===== src/rtl/mem_burst_ctrl.sv =====
// mem_burst_ctrl: command-side burst controller for the 8x8 register-file memory.
// Accepts single/burst read and write commands over valid/ready, streams write
// beats into the memory and read beats out with backpressure, one memory access
// per beat, with the address auto-incrementing and wrapping at the memory depth.
module mem_burst_ctrl #(
  parameter int ADDR_W = 3,
  parameter int DATA_W = 8
) (
  input  logic              clk,
  input  logic              rst,
  input  logic              cmd_valid,
  output logic              cmd_ready,
  input  logic              cmd_write,
  input  logic [ADDR_W-1:0] cmd_addr,
  input  logic [ADDR_W-1:0] cmd_len,
  input  logic              wdat_valid,
  output logic              wdat_ready,
  input  logic [DATA_W-1:0] wdat_data,
  output logic              rsp_valid,
  input  logic              rsp_ready,
  output logic [DATA_W-1:0] rsp_data,
  output logic              cmd_done,
  output logic              mem_enable,
  output logic              mem_rd_wr,
  output logic [ADDR_W-1:0] mem_addr,
  output logic [DATA_W-1:0] mem_wr_data,
  input  logic [DATA_W-1:0] mem_rd_data
);

  // Encodings are fixed so the state register keeps its legacy bit values.
  typedef enum logic [2:0] {
    IDLE     = 3'd0,
    WR       = 3'd1,
    RD_ISSUE = 3'd2,
    RD_CAP   = 3'd3,
    RD_RSP   = 3'd4
  } state_t;

  state_t            state;
  logic [ADDR_W-1:0] cur_addr;
  logic [ADDR_W-1:0] beats_left;

  // Burst sequencing: latch the command, walk addresses, count beats, pulse done.
  always_ff @(posedge clk or posedge rst) begin
    if (rst) begin
      state      <= IDLE;
      cur_addr   <= '0;
      beats_left <= '0;
      rsp_data   <= '0;
      cmd_done   <= 1'b0;
    end else begin
      cmd_done <= 1'b0;
      case (state)
        IDLE: begin
          if (cmd_valid) begin
            cur_addr   <= cmd_addr;
            beats_left <= cmd_len;
            state      <= cmd_write ? WR : RD_ISSUE;
          end
        end
        WR: begin
          if (wdat_valid) begin
            cur_addr <= cur_addr + ADDR_W'(1);
            if (beats_left == '0) begin
              cmd_done <= 1'b1;
              state    <= IDLE;
            end else begin
              beats_left <= beats_left - ADDR_W'(1);
            end
          end
        end
        RD_ISSUE: state <= RD_CAP;
        RD_CAP: begin
          rsp_data <= mem_rd_data;
          state    <= RD_RSP;
        end
        RD_RSP: begin
          if (rsp_ready) begin
            cur_addr <= cur_addr + ADDR_W'(1);
            if (beats_left == '0) begin
              cmd_done <= 1'b1;
              state    <= IDLE;
            end else begin
              beats_left <= beats_left - ADDR_W'(1);
              state      <= RD_ISSUE;
            end
          end
        end
        default: state <= IDLE;
      endcase
    end
  end

  // Handshake and memory control pins decoded from the current state.
  always_comb begin
    cmd_ready   = 1'b0;
    wdat_ready  = 1'b0;
    rsp_valid   = 1'b0;
    mem_enable  = 1'b0;
    mem_rd_wr   = 1'b1;
    mem_addr    = cur_addr;
    mem_wr_data = '0;
    case (state)
      IDLE:     cmd_ready = 1'b1;
      WR: begin
        wdat_ready  = 1'b1;
        mem_enable  = wdat_valid;
        mem_rd_wr   = 1'b0;
        mem_wr_data = wdat_data;
      end
      RD_ISSUE: mem_enable = 1'b1;
      RD_RSP:   rsp_valid  = 1'b1;
      default:  ;
    endcase
  end

endmodule


===== config.mk =====
export PLATFORM = asap7
export DESIGN_NAME = mem_burst_ctrl
export DESIGN_NICKNAME = d
export VERILOG_FILES = /design/src/rtl/mem_burst_ctrl.sv
export SDC_FILE = /design/constraint.sdc
export NUM_CORES = 1
export LEC_CHECK = 0
export BUFFER_PORTS_ARGS = -buffer_cell BUFx2_ASAP7_75t_R
export CORE_AREA = 1 1 6.7 6.9
export CORNER = TC
export DETAILED_ROUTE_END_ITERATION = 16
export DIE_AREA = 0 0 7.7 7.9
export PLACE_DENSITY = 0.86
export SLEW_MARGIN = 20
export SYNTH_ARGS = -nofsm -noshare
export SYNTH_HDL_FRONTEND = slang
export SYNTH_SLANG_ARGS = --single-unit
export TNS_END_PERCENT = 20

===== constraint.sdc =====
# times in ps, capacitances in fF
create_clock -name clk -period 470 [get_ports clk]
set_input_delay 47 -clock clk [delete_from_list [all_inputs] [get_ports clk]]
set_output_delay 47 -clock clk [all_outputs]
set_load 2 [all_outputs]

### Word-level counts from Yosys, hierarchy flattened

Index checks and enable logic that the tools add are counted.
Widths: inputs -> output; s select.

* $add $sub $neg: 2
* multipliers: 0
* div/mod/pow operators: 0
* magnitude comparators: 0
* equality and inequality tests: 8
* shift-type cells: 0
* multiplexer cells: 26
* bitwise gates (word level): 0
* reduce and logical (&&, ||, !) cells: 5

Operators with widths (count)
* $mux 3: 11
* $pmux 3 s3: 2
* $pmux 3 s5: 1
* $mux 8: 1
* $ne 2x2->1 const B: 4
* $reduce_and 4->1: 2
* $mux 1: 7
* $eq 3x2->1 const B: 2
* $logic_not 3->1: 2
* $mux 2: 2
* $pmux 1 s2: 2
* $add 3x1->3 const B: 1
* $eq 3x1->1 const B: 1
* $eq 3x3->1 const B: 1
* $reduce_bool 3->1: 1
* $sub 3x1->3 const B: 1

* register bits: 18
* latch bits: 0
* bits in writable memories: 0
* ROM bits: 0
* input port bits: 28
* output and inout port bits: 25
* logic and storage cells: 46
* memories: 0

### Depth between registers and ports, before layout

* depth in word-level cells: 4
* depth in mapped cells: 6
* gate-level depth less buffers: 5

### Worst setup path after synthesis

Ideal clock, no wire load.

* path type: register to output
* from: register state[0]
* to: output mem_wr_data[0]
* arrival time: 191.2 ps
* data required time: 423.0 ps
* slack: 231.8 ps
* cell stages (with the launch flop): 6
* buffers on the path: 2
* cells stage by stage: DFFASRHQNx1 -> BUFx6f -> INVx1 -> AND3x1 -> BUFx2 -> AND2x2

* word-level cells in the longest chain between the ends: 2

Ends and longest elaborated chain
* start, declared: RTL line 39 `state_t state;`
* start signal, assigned: RTL line 58 `state <= cmd_write ? WR : RD_ISSUE;`
* $eq 3x1->1: RTL line 103 `case (state)`
* $mux 8: RTL line 103
* end, declared: RTL line 26 `output logic [DATA_W-1:0] mem_wr_data,`

No other way between the ends.

### Worst setup path in the final report

* from: register state[0]
* to: output mem_wr_data[4]

Same word-level chain as after synthesis.

==> run_results.csv <==
group,metric,value,unit
outcome,status,"finished clean",
routing,via_per_inst,5.45,
sta,setup_viol,0,
die,ios,53,
setup_path,worst_path_max_delay_cell,"DFFASRHQNx1",
finish,final_cell_mix,"55 x BUFx2, 20 x INVx1, 18 x DFFASRHQNx1, 18 x TIEHIx1, 15 x NAND2x1",
grt,grt_pass1_vias,1151,
die,core_area,32.1,sq um
sta,fin_crit_sh,70.0,%
grt,grt_max_degree,19,
clock_network,ctsHoldBuffers,0,
sta,tightestPinTransition,145,ps
setup_path,crit_end,"mem_wr_data[4]",
die,rows,21,
setup_path,crit_type,"register to output port",
clock_network,ctsLongestPathBuffers,2,
setup_path,worst-path-stages,4,
synth,synth_ff_type,"DFFASRHQNx1",
setup_path,worst_setup_path_end_kind,"output port",
finish,area_growth,32.9,%
synth,ys_async_sr_fraction,100,%
sta,rsz0062_at_grt,"no",
setup_path,cp-startpoint,"state[0]",
setup_path,crit_path_max_incr_delay,100,ps
setup_path,cp_num_buf_inv,2,
routing,route.vias.total,1265,
setup_path,critPathTopFamily,"flip-flops",
clock_network,postCtsSetupRepairBufs,0,
setup_path,regToRegEndpoint,"rsp_data[4]",
synth,syn-cell-area,16.3,sq um
die,die_w,7.70,um
synth,synth_seq_area_share,41.9,%
sta,timing.fmax,3040,MHz
finish,n_antenna_cell,0,
grt,grt-ovfl-total,0,
die,die_h,7.90,um
place,hpwl,257,um
flow_run,drv_cap,0,
setup_path,r2r_start,"state[2]",
setup_path,reg2reg_slack,182,ps
synth,synth.distinct_cells,27,
routing,drt_iter0_drc,24,
die,die_area,60.8,sq um
place,pre_cts_ws,188,ps
clock_network,cts.reportedPaths.clkPinSlew,31,ps
pwr,ir_drop,0.00924,V
setup_path,worstPathCellList,"INVx1 -> AND3x1 -> AND2x2 -> BUFx2",
pwr,leakage,0.0144,uW
clock_network,cts_made_buffers,3,
die,start_util,50.7,%
setup_path,arrival,282,ps
sta,final.min_clock_period,329,ps
finish,drive_gt1_share,45.8,%
place,gp_congestion,0.522,
place,place_area,21.3,sq um
pwr,power_per_cell_area,17200,nW/um^2
setup_path,reg2reg_depth,4,
synth,synth-seq-cells,18,
finish,nets,219,
clock_network,root_buffer,"BUFx2",
sta,worst_slack,141,ps
sta,hold_viol,0,
setup_path,setup.worst_path.start_class,"register",
sta,holdWs,18.5,ps
clock_network,tritoncts,"done",
clock_network,htree_num_levels,1,
grt,grt_pass1_wl,488,um
synth,netlist_instances,124,
routing,dr.pass1.iters,2,
finish,n_fill_cell,177,
synth,yosysWarnings,1,
routing,drcViolationCount,0,
sta,slew_violations,0,
synth,syn_area_per_cell,0.131,sq um
place,dpl.cell_count,228,
worst_hold_path,hp-class,"input pin to register",
setup_path,cp.required,423,ps
finish,layout_commonest_cell,"BUFx2",
finish,finalNonFillerCells,232,
place,port_buffers,52,
grt,grt_use_total,6.16,%
routing,wire_per_inst,1.30,um
sta,relSlewSlack,54.6,%
clock_network,cts_sinks,18,
sta,fin_skew,3.39,ps
clock_network,worstSkewPairLatency,45,ps
setup_path,cp_max_fo,11,
routing,antenna_left,0,
finish,fin_area,21.7,sq um
clock_network,post_cts_resized,0,
routing,wl,301,um
sta,tns,0,ps
## cells by family after synthesis
logic type	synth area share (%)
AND/OR/NAND/NOR	23.3
flip-flops	41.9
buffers and inverters	10.2
other	0.268
AO/OA/AOI/OAI	23.4
XOR/XNOR	0.984
## flip-flops by register name (all words and copies together) (netlist names)
register / flops
cmd_done: 1
rsp_data: 8
mem_addr: 3
state: 3
beats_left: 3
## cells in the mapped netlist (3+ instances only)
cell | number | area (sq um)
AND3x1 | 5 | 0.437
AO21x1 | 10 | 0.875
DFFASRHQNx1 | 18 | 6.82
OAI21x1 | 4 | 0.467
AND2x2 | 11 | 0.962
NAND2x1 | 15 | 1.31
OA21x2 | 14 | 1.43
INVx1 | 20 | 0.875
OR3x1 | 3 | 0.262
## cell type report
class                           count  area, sq um  area share [%]
Clock buffer                        4        0.394            1.82
Inverter                           20        0.875            4.04
Multi-Input combinational cell     78         7.77            35.9
Sequential cell                    18         6.82            31.5
Tap cell                           42         1.22            5.65
Tie cell                           18        0.787            3.63
Timing Repair Buffer               52         3.79            17.5
## how the worst min path moves through the flow
stage,start,to,slack (ps),cells past startpoint
global placement,mem_addr[1],mem_addr[1],60,1
global route,mem_rd_data[1],rsp_data[1],15,2
detailed placement,mem_addr[1],mem_addr[1],60,1
floorplan,cmd_len[1],beats_left[1],54,2
finish,cmd_len[1],beats_left[1],19,3
CTS,cmd_len[1],beats_left[1],18,3
## through the flow
stage | power (uW) | utilization, %
2_1_floorplan | 308 | -
3_3_place_gp | 344 | 66.2
3_5_place_dp | 348 | 66.2
4_1_cts | 375 | 67.4
5_1_grt | 388 | 67.4
6_report | 372 | 67.4
## layer usage
layer / vias to the layer above / GRT usage (%) / wire [um] / share of wire, %
M4: 21 / 2.46 / 34 / 11
M1: 519 / - / - / -
M5: 0 / 1.88 / 14 / 4.7
M6: 0 / 0 / 0 / 0
M3: 79 / 11.7 / 134 / 45
M7: - / 0 / 0 / 0
M2: 646 / 14.2 / 118 / 39
## where the power goes
part           internal, uW  switching (uW)  leakage (uW)
Combinational           122             112        0.0108
Clock                  13.7            14.0      0.000443
Sequential             79.2            31.8       0.00321
## worst reg2reg max path, stage by stage (launching register included)
cell and delay, ps:
DFFASRHQNx1 99, INVx1 31, OR3x1 83, NAND2x1 34, OA21x2 26
(Power assumes the default switching activity.)
